$ cat src/rtl/clock_gen_if.sv
// Control and output bundle of the programmable clock generator.
// master drives enable/reload and observes the generated clock; slave is the generator.
interface clock_gen_if #(
    parameter int CNT_W = 16
);
    logic             en;
    logic             load;
    logic [CNT_W-1:0] half_period;
    logic             clk_out;
    logic             tick_rise;
    logic             tick_fall;
    logic [31:0]      period_count;

    modport master (
        output en,
        output load,
        output half_period,
        input  clk_out,
        input  tick_rise,
        input  tick_fall,
        input  period_count
    );

    modport slave (
        input  en,
        input  load,
        input  half_period,
        output clk_out,
        output tick_rise,
        output tick_fall,
        output period_count
    );
endinterface

$ cat src/rtl/clock_gen.sv
// Programmable clock generator: clk_out toggles every hp enabled cycles, with edge strobes; CLOCK_GEN_PERIOD_COUNT_EN builds the rise counter.
// Latency: first rise on the TICK_RATE-th enabled edge after reset; strobes coincide with the clk_out change.
// Backpressure: none; en low freezes all state, while a load is still captured into pending.
module clock_gen #(
    parameter int TICK_RATE = 10,
    parameter int CNT_W     = 16
) (
    input  logic         clk,
    input  logic         rst_n,
    clock_gen_if.slave   bus
);
    localparam logic [CNT_W-1:0] ONE     = {{(CNT_W-1){1'b0}}, 1'b1};
    localparam logic [CNT_W-1:0] HP_INIT = CNT_W'(TICK_RATE);

    logic [CNT_W-1:0] cnt;
    logic [CNT_W-1:0] hp;
    logic [CNT_W-1:0] pending;
    logic [CNT_W-1:0] load_val;
    logic             clk_q;
    logic             rise_q;
    logic             fall_q;
    logic             toggle;

    function automatic logic [CNT_W-1:0] clamp(input logic [CNT_W-1:0] v);
        return (v == '0) ? ONE : v;
    endfunction

    assign load_val = clamp(bus.half_period);
    assign toggle   = bus.en && (cnt == (hp - ONE));

    // hp only changes at a toggle, so the running half-period always completes at its old length.
    always_ff @(posedge clk or negedge rst_n) begin
        if (!rst_n) begin
            cnt     <= '0;
            hp      <= HP_INIT;
            pending <= HP_INIT;
            clk_q   <= 1'b0;
            rise_q  <= 1'b0;
            fall_q  <= 1'b0;
        end else begin
            rise_q <= 1'b0;
            fall_q <= 1'b0;
            if (bus.load) begin
                pending <= load_val;
            end
            if (toggle) begin
                cnt    <= '0;
                clk_q  <= ~clk_q;
                hp     <= bus.load ? load_val : pending;
                rise_q <= ~clk_q;
                fall_q <= clk_q;
            end else if (bus.en) begin
                cnt <= cnt + ONE;
            end
        end
    end

    assign bus.clk_out   = clk_q;
    assign bus.tick_rise = rise_q;
    assign bus.tick_fall = fall_q;

`ifdef CLOCK_GEN_PERIOD_COUNT_EN
    logic [31:0] period_q;

    always_ff @(posedge clk or negedge rst_n) begin
        if (!rst_n) begin
            period_q <= 32'd0;
        end else if (toggle && !clk_q) begin
            period_q <= period_q + 32'd1;
        end
    end

    assign bus.period_count = period_q;
`else
    assign bus.period_count = 32'd0;
`endif

endmodule

$ cat src/flat_wrapper.sv
// flat-port wrapper written by rule: the top's interface ports become plain ports
module clock_gen_flat 
#(
    parameter int TICK_RATE = 10,
    parameter int CNT_W     = 16
)
  (clk, rst_n, bus_en, bus_load, bus_half_period, bus_clk_out, bus_tick_rise, bus_tick_fall, bus_period_count);
  clock_gen_if #(.CNT_W(CNT_W)) bus_i ();
  input  logic clk;
  input  logic rst_n;
  input wire logic [$bits(bus_i.en)-1:0] bus_en;
  input wire logic [$bits(bus_i.load)-1:0] bus_load;
  input wire logic [$bits(bus_i.half_period)-1:0] bus_half_period;
  output wire logic [$bits(bus_i.clk_out)-1:0] bus_clk_out;
  output wire logic [$bits(bus_i.tick_rise)-1:0] bus_tick_rise;
  output wire logic [$bits(bus_i.tick_fall)-1:0] bus_tick_fall;
  output wire logic [$bits(bus_i.period_count)-1:0] bus_period_count;
  assign bus_i.en = bus_en;
  assign bus_i.load = bus_load;
  assign bus_i.half_period = bus_half_period;
  assign bus_clk_out = bus_i.clk_out;
  assign bus_tick_rise = bus_i.tick_rise;
  assign bus_tick_fall = bus_i.tick_fall;
  assign bus_period_count = bus_i.period_count;
  clock_gen #(.TICK_RATE(TICK_RATE), .CNT_W(CNT_W)) u_core (.clk(clk), .rst_n(rst_n), .bus(bus_i));
endmodule
$ cat config.mk
export PLATFORM = ihp-sg13g2
export DESIGN_NAME = clock_gen_flat
export DESIGN_NICKNAME = d
export VERILOG_FILES = /design/src/rtl/clock_gen_if.sv /design/src/rtl/clock_gen.sv /design/src/flat_wrapper.sv
export SDC_FILE = /design/constraint.sdc
export NUM_CORES = 1
export LEC_CHECK = 0
export BUFFER_PORTS_ARGS = -buffer_cell sg13g2_buf_2
export CAP_MARGIN = 15
export CORE_UTILIZATION = 55
export DETAILED_ROUTE_END_ITERATION = 8
export HOLD_SLACK_MARGIN = 0.06
export PLACE_DENSITY = 0.79
export SKIP_LAST_GASP = 1
export SYNTH_ARGS = -nofsm -noshare
export SYNTH_HDL_FRONTEND = slang
export SYNTH_SLANG_ARGS = --single-unit
$ cat constraint.sdc
create_clock -name clk -period 3.4 [get_ports clk]
set_clock_uncertainty 0.2 [all_clocks]
set_input_delay 0.34 -clock clk [delete_from_list [all_inputs] [get_ports clk]]
set_output_delay 0.34 -clock clk [all_outputs]
set_load 0.01 [all_outputs]
$ cat ihp-sg13g2_excerpts/config.mk
# From ihp-sg13g2/config.mk (excerpt)
# A value set with ?= is a default, which the design's own settings replace.
export DONT_USE_CELLS += \
sg13g2_lgcp_1 \
sg13g2_sighold \
sg13g2_slgcp_1 \
sg13g2_dfrbp_2
export MIN_ROUTING_LAYER    ?= Metal2
export MAX_ROUTING_LAYER    ?= Metal5
$ cat ihp-sg13g2_excerpts/tech.lef
# From ihp-sg13g2/lef/sg13g2_tech.lef (excerpt)
LAYER Metal2
  TYPE ROUTING ;
  DIRECTION VERTICAL ;
  PITCH 0.48 ;
  WIDTH 0.20 ;
END Metal2
LAYER Metal3
  TYPE ROUTING ;
  DIRECTION HORIZONTAL ;
  PITCH 0.42 ;
  WIDTH 0.20 ;
END Metal3
LAYER Metal4
  TYPE ROUTING ;
  DIRECTION VERTICAL ;
  PITCH 0.48 ;
  WIDTH 0.20 ;
END Metal4
LAYER Metal5
  TYPE ROUTING ;
  DIRECTION HORIZONTAL ;
  PITCH 0.42 ;
  WIDTH 0.20 ;
END Metal5
# From ihp-sg13g2/lef/sg13g2_stdcell.lef (excerpt)
SITE CoreSite
  CLASS CORE ;
  SIZE 0.48 BY 3.78 ;
END CoreSite
$ cat ihp-sg13g2_excerpts/setRC.tcl
# From ihp-sg13g2/setRC.tcl (excerpt)
# Resistance in kohm and capacitance in pF, per um of wire. Final timing uses extracted values instead.
set_layer_rc -layer Metal2 -resistance 2.53519E-03 -capacitance 1.69121E-04
set_layer_rc -layer Metal3 -resistance 1.54329E-03 -capacitance 1.82832E-04
set_layer_rc -layer Metal4 -resistance 6.31424E-04 -capacitance 1.66454E-04
set_layer_rc -layer Metal5 -resistance 6.84051E-04 -capacitance 8.57431E-05
set_wire_rc -signal -resistance 2.07259E-03 -capacitance 1.73072E-04
set_wire_rc -clock -resistance 2.48603E-03 -capacitance 1.44812E-04
$ cat ihp-sg13g2_excerpts/cells.lib
/* An excerpt, not the whole library; the values are those that the flow read. Cells: for some kinds
   of gate, the type with the most total area after synthesis of run 1. Some cells of the worst
   setup path after layout of run 1 are included. Delay tables are given for some arcs of that path,
   cut to the rows and columns near its slews and loads. Of an arc's conditions, only those that set
   its delay on the path are kept. Other cells, attributes and tables are omitted. */
/* ihp-sg13g2/lib/sg13g2_stdcell_typ_1p20V_25C.lib */
library (sg13g2_stdcell_typ_1p20V_25C) {
  delay_model : table_lookup;
  capacitive_load_unit (1,pf);
  leakage_power_unit : "1pW";
  time_unit : "1ns";
  voltage_unit : "1V";
  nom_temperature : 25;
  nom_voltage : 1.2;
  operating_conditions (sg13g2_stdcell_typ_1p20V_25C) {
    process : 1;
    temperature : 25;
    voltage : 1.2;
  }
  lu_table_template (TIMING_DELAY_7x7ds1) {
    variable_1 : input_net_transition;
    variable_2 : total_output_net_capacitance;
  }
  cell (sg13g2_buf_1) {
    area : 7.2576;
    cell_leakage_power : 110.317;
    pin (X) {
      direction : "output";
      function : "A";
      max_capacitance : 0.3;
      timing () {
        related_pin : "A";
        timing_sense : positive_unate;
        timing_type : combinational;
        cell_rise (TIMING_DELAY_7x7ds1) {
          index_1 ("0.0186, 0.0966, 0.174, 0.3294, 0.6408");
          index_2 ("0.0234, 0.039, 0.0648, 0.108");
          values ( \
            "0.115315, 0.158891, 0.230819, 0.350969", \
            "0.149228, 0.192875, 0.26469, 0.385024", \
            "0.170779, 0.214343, 0.286279, 0.406452", \
            "0.202704, 0.246186, 0.317797, 0.437829", \
            "0.249008, 0.292117, 0.363637, 0.483223" \
          );
        }
      }
    }
    pin (A) {
      direction : "input";
      capacitance : 0.00226339;
    }
  }
  cell (sg13g2_dfrbpq_1) {
    area : 48.9888;
    cell_leakage_power : 510.516;
    pin (Q) {
      direction : "output";
      function : "IQ";
      max_capacitance : 0.3;
      timing () {
        related_pin : "CLK";
        timing_sense : non_unate;
        timing_type : rising_edge;
        cell_fall (TIMING_DELAY_7x7ds1) {
          index_1 ("0.0186, 0.0966");
          index_2 ("0.001, 0.0234, 0.039, 0.0648");
          values ( \
            "0.154285, 0.209118, 0.243731, 0.300859", \
            "0.191894, 0.246853, 0.281603, 0.338701" \
          );
        }
      }
    }
    pin (CLK) {
      direction : "input";
      capacitance : 0.00276968;
    }
    pin (D) {
      direction : "input";
      capacitance : 0.00141962;
    }
    pin (RESET_B) {
      direction : "input";
      capacitance : 0.00508666;
    }
    ff (IQ,IQN) {
      clear : "RESET_B'";
      clocked_on : "CLK";
      next_state : "D";
    }
  }
  cell (sg13g2_mux2_1) {
    area : 18.144;
    cell_leakage_power : 246.339;
    pin (X) {
      direction : "output";
      function : "(!S*A0)+(S*A1)";
      max_capacitance : 0.3;
      timing () {
        related_pin : "S";
        timing_sense : negative_unate;
        timing_type : combinational;
        when : "(A0 * !A1)";
        cell_fall (TIMING_DELAY_7x7ds1) {
          index_1 ("0.174, 0.3294");
          index_2 ("0.001, 0.0234");
          values ( \
            "0.193266, 0.259153", \
            "0.223782, 0.289763" \
          );
        }
      }
    }
    pin (A0) {
      direction : "input";
      capacitance : 0.00278055;
    }
    pin (A1) {
      direction : "input";
      capacitance : 0.00288461;
    }
    pin (S) {
      direction : "input";
      capacitance : 0.00505031;
    }
  }
  cell (sg13g2_nand3_1) {
    area : 9.072;
    pin (Y) {
      direction : "output";
      function : "!(A*B*C)";
      max_capacitance : 0.3;
      timing () {
        related_pin : "C";
        timing_sense : negative_unate;
        timing_type : combinational;
        cell_fall (TIMING_DELAY_7x7ds1) {
          index_1 ("0.0186, 0.0966, 0.174");
          index_2 ("0.0234, 0.039, 0.0648");
          values ( \
            "0.192513, 0.285443, 0.439264", \
            "0.223763, 0.317191, 0.471129", \
            "0.250183, 0.344842, 0.499122" \
          );
        }
      }
    }
    pin (A) {
      direction : "input";
      capacitance : 0.00287977;
    }
    pin (B) {
      direction : "input";
      capacitance : 0.00300949;
    }
    pin (C) {
      direction : "input";
      capacitance : 0.00297917;
    }
  }
  cell (sg13g2_nor3_1) {
    area : 9.072;
    pin (Y) {
      direction : "output";
      function : "!(A+B+C)";
      max_capacitance : 0.3;
      timing () {
        related_pin : "B";
        timing_sense : negative_unate;
        timing_type : combinational;
        cell_rise (TIMING_DELAY_7x7ds1) {
          index_1 ("0.0966, 0.174, 0.3294");
          index_2 ("0.001, 0.0234, 0.039");
          values ( \
            "0.0964829, 0.298894, 0.436026", \
            "0.112423, 0.325133, 0.462346", \
            "0.133441, 0.375226, 0.51581" \
          );
        }
      }
    }
    pin (A) {
      direction : "input";
      capacitance : 0.00301098;
    }
    pin (B) {
      direction : "input";
      capacitance : 0.00302226;
    }
    pin (C) {
      direction : "input";
      capacitance : 0.00289876;
    }
  }
  cell (sg13g2_xnor2_1) {
    area : 14.5152;
    pin (Y) {
      direction : "output";
      function : "!(A^B)";
      max_capacitance : 0.3;
      timing () {
        related_pin : "B";
        timing_sense : positive_unate;
        timing_type : combinational;
        when : "A";
        cell_rise (TIMING_DELAY_7x7ds1) {
          index_1 ("0.0186, 0.0966, 0.174");
          index_2 ("0.001, 0.0234");
          values ( \
            "0.0680719, 0.134896", \
            "0.100331, 0.168662", \
            "0.121679, 0.190904" \
          );
        }
      }
    }
    pin (A) {
      direction : "input";
      capacitance : 0.00562179;
    }
    pin (B) {
      direction : "input";
      capacitance : 0.00508831;
    }
  }
}
Cells and area after synthesis of run 1, for the excerpt's cell types
- instances and area (cell type ; number ; area of all instances (um^2)):
    dfrbpq_1 ; 51 ; 2498.4
    mux2_1 ; 36 ; 653.2
    buf_1 ; 36 ; 261.3
    xnor2_1 ; 14 ; 203.2
    nor3_1 ; 7 ; 63.5
    nand3_1 ; 6 ; 54.4
    types not in the excerpt (24) ; 111 ; 1166.5
    total ; 261 ; 4900.6

Cell delays on the worst setup path of the routed design of run 1
Loads are pin plus wire capacitance. Wire resistance can move a delay away from a plain table lookup.
- kind: flip-flop to flip-flop
- clock arrival at the launching flip-flop: 0.2226 ns
- arc by arc (cell type ; arc ; transitions ; wire delay to the input (ns) ; slew at the input (ns) ; fanout ; load capacitance (pF) ; cell delay (ns) ; output arrival (ns)):
    dfrbpq_1 ; CLK to Q ; rise to fall ; 0.0000 ; 0.0460 ; 6 ; 0.0255 ; 0.2270 ; 0.4496
    nor4_2 ; A to Y ; fall to rise ; 0.0001 ; 0.0839 ; 1 ; 0.0073 ; 0.1704 ; 0.6200
    nand3_1 ; C to Y ; rise to fall ; 0.0001 ; 0.1245 ; 5 ; 0.0310 ; 0.2788 ; 0.8989
    nor3_1 ; B to Y ; fall to rise ; 0.0007 ; 0.2715 ; 1 ; 0.0069 ; 0.1867 ; 1.0863
    xnor2_1 ; B to Y ; rise to rise ; 0.0001 ; 0.1470 ; 2 ; 0.0083 ; 0.1367 ; 1.2231
    nand4_1 ; C to Y ; rise to fall ; 0.0001 ; 0.1119 ; 1 ; 0.0062 ; 0.1511 ; 1.3743
    nor3_2 ; C to Y ; fall to rise ; 0.0001 ; 0.1164 ; 7 ; 0.0364 ; 0.2408 ; 1.6152
    buf_1 ; A to X ; rise to rise ; 0.0006 ; 0.2599 ; 6 ; 0.0384 ; 0.2299 ; 1.8457
    buf_1 ; A to X ; rise to rise ; 0.0005 ; 0.1624 ; 8 ; 0.0471 ; 0.2334 ; 2.0796
    mux2_1 ; S to X ; rise to fall ; 0.0003 ; 0.1970 ; 1 ; 0.0024 ; 0.2020 ; 2.2819
- data arrival time: 2.2819 ns
- data required time: 3.3115 ns
- setup slack: 1.0296 ns

==> results of run 1 <==
## through the flow
stage | hold WS, ps | cell area (um2) | utilization
2_1_floorplan | 74.8 | 5130 | -
6_report | 88.0 | 5270 | 0.618
4_1_cts | 92.7 | 5270 | 0.618
3_5_place_dp | 76.4 | 5120 | 0.599
5_1_grt | 103 | 5270 | 0.618
3_3_place_gp | 76.9 | 5120 | 0.599
## per-layer routing
metal   up-vias  track usage
Metal1      953            -
Metal3       27       0.0980
Metal4        0            0
Metal5        -            0
Metal2      731        0.150
## report_power, final
| group | total [mW] | switching, mW | internal (mW) |
|---|---|---|---|
| sequential | 0.941 | 0.0433 | 0.897 |
| clock | 0.227 | 0.125 | 0.102 |
| combinational | 0.181 | 0.0865 | 0.0945 |
## cell families (layout without fill, tap and decap cells)
logic type	count (synthesis)	count (layout)	share of synthesized area
compound gates	13	13	0.0266
xor+xnor	30	30	0.0889
buf+inv	44	56	0.0703
flops	51	51	0.510
mux	36	36	0.133
other cells	1	32	0.00148
simple gates	86	86	0.170
## registers in the layout (all words and copies together), names as in the netlist
name                  flops
u_core.bus.tick_fall      1
u_core.bus.clk_out        1
u_core.hp                16
u_core.pending           16
u_core.bus.tick_rise      1
u_core.cnt               16
## worst min path at each step
stage | startpoint | to | slack, ps
global placement | u_core.bus.clk_out | u_core.bus.tick_rise | 80
finish | u_core.bus.clk_out | u_core.bus.tick_rise | 90
CTS | u_core.bus.clk_out | u_core.bus.tick_rise | 90
floorplan | u_core.pending[0] | u_core.pending[0] | 70
global route | bus_en | u_core.cnt[0] | 100
detailed placement | u_core.bus.clk_out | u_core.bus.tick_rise | 80
## placed cells by master (no fill, tap or decap), drive strengths merged
cell type  instances
nand4              5
a22oi              3
and4               4
and2               3
tielo             32
nand3b             2
and3               1
o21ai              6
nor2              20
mux2              36
a21oi              2
or2                2
or4                1
xor2              16
nand2b             6
inv               10
dfrbpq            51
nand3              6
nor4              11
xnor2             14
a21o               2
buf               46
nor2b             10
nand2              7
nor3               8
## area by class of cell
type | count | area share
clock buffers | 9 | 0.0248
flip-flops and latches | 51 | 0.474
clock inverters | 5 | 0.00516
tie cells | 32 | 0.0440
repair buffers | 37 | 0.0585
inverters | 5 | 0.00516
multi-input cells | 165 | 0.389
==> results.cfg, run 1 <==
[synth]
yosysTopAreaCellShare = 0.510
ys_warn_count = 1
synth_top_cells_by_count = 51 x dfrbpq_1, 36 x buf_1, 36 x mux2_1, 20 x nor2_1, 16 x xor2_1
syn_area_mm2 = 0.00490
synthFlopType = dfrbpq_1
synthDistinctLibCells = 30
syn-mean-instance-area_um2 = 18.8
synth_most_common_cell = dfrbpq_1
synth.top_cells.by_area = dfrbpq_1 51%, mux2_1 13%, buf_1 5.3%
synth_top_area_cell = dfrbpq_1
ys_ff_latch = 51
ys_seq_area_frac = 0.510
netlist_instances = 261

[critical_path]
rr_worst_depth = 9
r2r_start = u_core.hp[4]
start_kind = flop
worstPathMaxFanout = 8
crit_chain = nor4_2 > nand3_1 > nor3_1 > xnor2_1 > nand4_1 > nor3_2 > buf_1 > buf_1 > mux2_1
worstSetupPathType = flop to flop
cp.buffers_inverters = 2
cp_data_required_time_ps = 3310
r2r-end = u_core.hp[7]
startpoint = u_core.hp[4]
max_stage_delay_ps = 280
cp_slowest_cell = nand3_1
ff2ff_setup_slack_ps = 1030
cp_data_arrival_time_ps = 2280
cp.depth = 9
cpMostUsedCell = buf_1
cp-end-kind = flop
crit_path_end = u_core.hp[7]
crit_family = simple AND/OR/NAND/NOR gates

[sta]
fmax_ghz = 0.422
maxSlewViolCount = 0
setup_viol_count_final = 0
tightestPinTransition_ps = 328
setup_ws_ps = 1030
hold_violations = 0
drv_fanout = 0
period_minus_slack_ps = 2370
fin_crit_sh = 0.697
grt_setup_unrepaired = no
relSlewSlack = 0.869
final.setup.tns_ps = 0

[clocking]
postCtsSetupRepairBufs = 0
cts-resized-gates = 0
cts_buffer_depth = 2
root_buffer = buf_4
path_clk_slew_ps = 50
cts_tree = done
clock_sinks = 51
ctsHtreeMaxLevel = 3
cts_inserted_buffers = 9
clk_latency_ps = 220
cts_hold_buf = 0

[drt]
top_layer = Metal4
drt_iter0_drc = 83
drcViolationCount = 0
ant_nets = 0
viasPerCell = 5.63
wl_metal2_um = 3520
num_vias = 1711
dr_wl_metal3_um = 3290
post_drt_wl_per_cell_um = 22.9
route.metal4.wl_um = 153
routed_wl_um = 6960
drt_pass1_iterations = 4

[final_layout]
regArea_mm2 = 0.00250
stdcell_count = 304
antennaDiodeCount = 0
drive_gt1_frac = 0.115
syn2layout_area_growth_pct = 7.63
fillCellCount = 411
multi_input_area_mm2 = 0.00205
nets = 321

[placed_design]
gp_congestion = 0.510
dp_hpwl_um = 5560
io_buffers = 22
place_ws_ps = 1030
dpl.cell_count = 290

[worst_hold_path]
min_path_cells = 1
hp-class = flop to flop

[floorplanning]
ios = 55
tap_cells = 0
core_area_mm2 = 0.00853
die_area_mm2 = 0.0167
die_y_um = 129
die_x_um = 129
start_util = 0.574
num_rows = 24

[grt]
grt_usage = 0.0606
grt_first_pass_wirelength_um = 11200
overflow = 0
antenna_found_initial = 0
grt_pass1_vias = 1832
grt_max_degree = 9

[power_and_ir_drop]
p_leak_nw = 233
irDropWorstVdd_mv = 3.12
power_density_mw_per_mm2 = 256
finalPower_mw = 1.35

[job]
cap_violations = 0

[run_status]
status = complete, no violations
Power figures use the tool's default switching activity.
==> inputs of run 2 (changes only) <==
ABC_AREA = 1   (was unset)
PLACE_DENSITY = 0.78   (was 0.79)
clock period = 2.2 ns   (was 3.4 ns; I/O delays follow)
==> results.cfg, run 2 <==
[run_status]
status = complete, no violations

[clocking]
clock_sinks = 51
path_clk_slew_ps = 50
root_buffer = buf_4
clk_latency_ps = 240
ctsHtreeMaxLevel = 3
cts_tree = done
cts_inserted_buffers = 9
cts_buffer_depth = 2

[drt]
ant_nets = 0
num_vias = 2316
dr_wl_metal3_um = 3150
top_layer = Metal4
drt_iter0_drc = 121
route.metal4.wl_um = 295
wl_metal2_um = 5410
drt_pass1_iterations = 4
viasPerCell = 5.23
post_drt_wl_per_cell_um = 20.0
routed_wl_um = 8850
drcViolationCount = 0

[synth]
synthDistinctLibCells = 25
syn_area_mm2 = 0.00520
ys_seq_area_frac = 0.480
synth.top_cells.by_area = dfrbpq_1 48%, nand2_1 12%, nand3_1 6.5%
yosysTopAreaCellShare = 0.480
netlist_instances = 358
ys_ff_latch = 51
ys_warn_count = 1
synth_top_area_cell = dfrbpq_1
synth_top_cells_by_count = 86 x nand2_1, 51 x dfrbpq_1, 37 x nand3_1
syn-mean-instance-area_um2 = 14.5
synth_most_common_cell = nand2_1
synthFlopType = dfrbpq_1

[final_layout]
stdcell_count = 443
syn2layout_area_growth_pct = 17.9
nets = 460
drive_gt1_frac = 0.140
layout_common_cells = 83 x nand2_1, 48 x dfrbpq_1, 39 x inv_1
top_regs = u_core.cnt (16), u_core.hp (16), u_core.pending (16)
regArea_mm2 = 0.00250
antennaDiodeCount = 0
multi_input_area_mm2 = 0.00218
layout.cells.most_common = nand2_1
fillCellCount = 468

[placed_design]
dp_hpwl_um = 6540
io_buffers = 22
dpl.cell_count = 397
gp_congestion = 0.448

[power_and_ir_drop]
irDropWorstVdd_mv = 3.13
power_switching_mw = 0.378
combPwrFrac = 0.123
intPower_mw = 1.66
power_density_mw_per_mm2 = 333
clkPwrFrac = 0.179
pwr-share-seq = 0.699
finalPower_mw = 2.04
p_leak_nw = 223
p_sw_frac = 0.185

[critical_path]
worstSetupPathType = flop to flop
ff2ff_setup_slack_ps = 140
crit_chain = nand3_1 > nor2_2 > nand2_1 > nor2b_1 > nand2_1 > nor2b_1 > inv_1 > nor2_1 > nand2_1 > nor2_2 > nand3_1 > nor2_2 > nand3_1 > xor2_1 > nor2_1
worstPathMaxFanout = 7
cp-end-kind = flop
start_kind = flop
cp_data_required_time_ps = 2110
cp_slowest_cell = dfrbpq_2
cp_data_arrival_time_ps = 1970
max_stage_delay_ps = 240

[grt]
grt_usage = 0.0707
grt_first_pass_wirelength_um = 13900
grt_max_degree = 9
overflow = 0
antenna_found_initial = 0
grt_pass1_vias = 2299

[sta]
fmax_ghz = 0.485
tightestPinTransition_ps = 230
holdWs_ps = 100
relSlewSlack = 0.908
grt_setup_unrepaired = yes
fin_crit_sh = 0.937
hold_violations = 0
setup_viol_count_final = 0
drv_fanout = 0
maxSlewViolCount = 0
period_minus_slack_ps = 2060

[floorplanning]
core_area_mm2 = 0.00916
num_rows = 25
die_x_um = 132
ios = 55
die_area_mm2 = 0.0175
tap_cells = 0
start_util = 0.568
die_y_um = 132

[job]
cap_violations = 0

[worst_hold_path]
hp-class = flop to flop
==> run 2: changes by cell type after synthesis, moves of 13 or more <==
cell	delta
xor2_1	-13
nor2_1	+14
inv_1	+29
nand3_1	+31
nand2_1	+79
mux2_1	-25
==> run 2: final cells by class <==
cell class | count | share of cell area
Clock inverter | 5 | 0.00444
Timing Repair Buffer | 79 | 0.140
Clock buffer | 9 | 0.0213
Tie cell | 32 | 0.0379
Inverter | 35 | 0.0320
Sequential cell | 51 | 0.408
Multi-Input combinational cell | 232 | 0.356
==> run 2: per-stage QoR <==
step	setup WS, ps	cell area, um2	utilization	setup TNS, ps
after floorplan	205	5430	-	0
after detailed placement	-1.19	5480	0.598	-1.19
after CTS	36.2	5950	0.650	0
after global routing	-51.5	6130	0.669	-591
after global placement	73.5	5480	0.598	0
final	139	6130	0.669	0
==> run 2: worst paths after layout <==
path	start	endpoint	cells past startpoint
max in group asynchronous	rst_n	u_core.pending[5]	4
min	u_core.hp[14]	u_core.hp[14]	2
min reg2reg	u_core.hp[14]	u_core.hp[14]	2
min in group asynchronous	rst_n	u_core.cnt[11]	2
max reg2reg	u_core.cnt[0]	u_core.cnt[15]	15
max	u_core.cnt[0]	u_core.cnt[15]	15
==> run 2: power groups by stage <==
stage          sequential, mW  combinational (mW)  clock (mW)
3_5_place_dp             1.44               0.215           0
5_1_grt                  1.43               0.280       0.412
3_3_place_gp             1.44               0.208           0
2_1_floorplan            1.42               0.176           0
4_1_cts                  1.42               0.238       0.373
6_report                 1.43               0.250       0.364
==> run 2: repair_timing <==
item | in CTS | in global routing
resized for setup | 1 | 19
setup endpoints to repair | 1 | 34
hold endpoints to repair | 26 | 1
pin swaps | 0 | 12
setup buffers | 0 | 12
hold buffers | 19 | 1
==> run 2: logic make-up after synthesis <==
family	count (synthesis)	synth area share
DFF	51	0.480
muxes	11	0.0384
and+or+nand+nor	191	0.301
buffers and inverters	74	0.106
AOI/OAI and AO/OA	11	0.0195
xor gates and xnor gates	19	0.0530
other	1	0.00140
==> run 2: worst max-delay path, delay by kind of cell, from the launching register on <==
kind | cells | cell delay (ps)
AND/OR/NAND/NOR | 13 | 1340
buffers and inverters | 1 | 50
XOR/XNOR | 1 | 130
flip-flops | 1 | 240
==> run 2: per-layer routing <==
metal / global-route usage / vias up
Metal5: 0 / -
Metal4: 0.00538 / 0
Metal3: 0.0982 / 37
Metal2: 0.192 / 990
Metal1: - / 1289
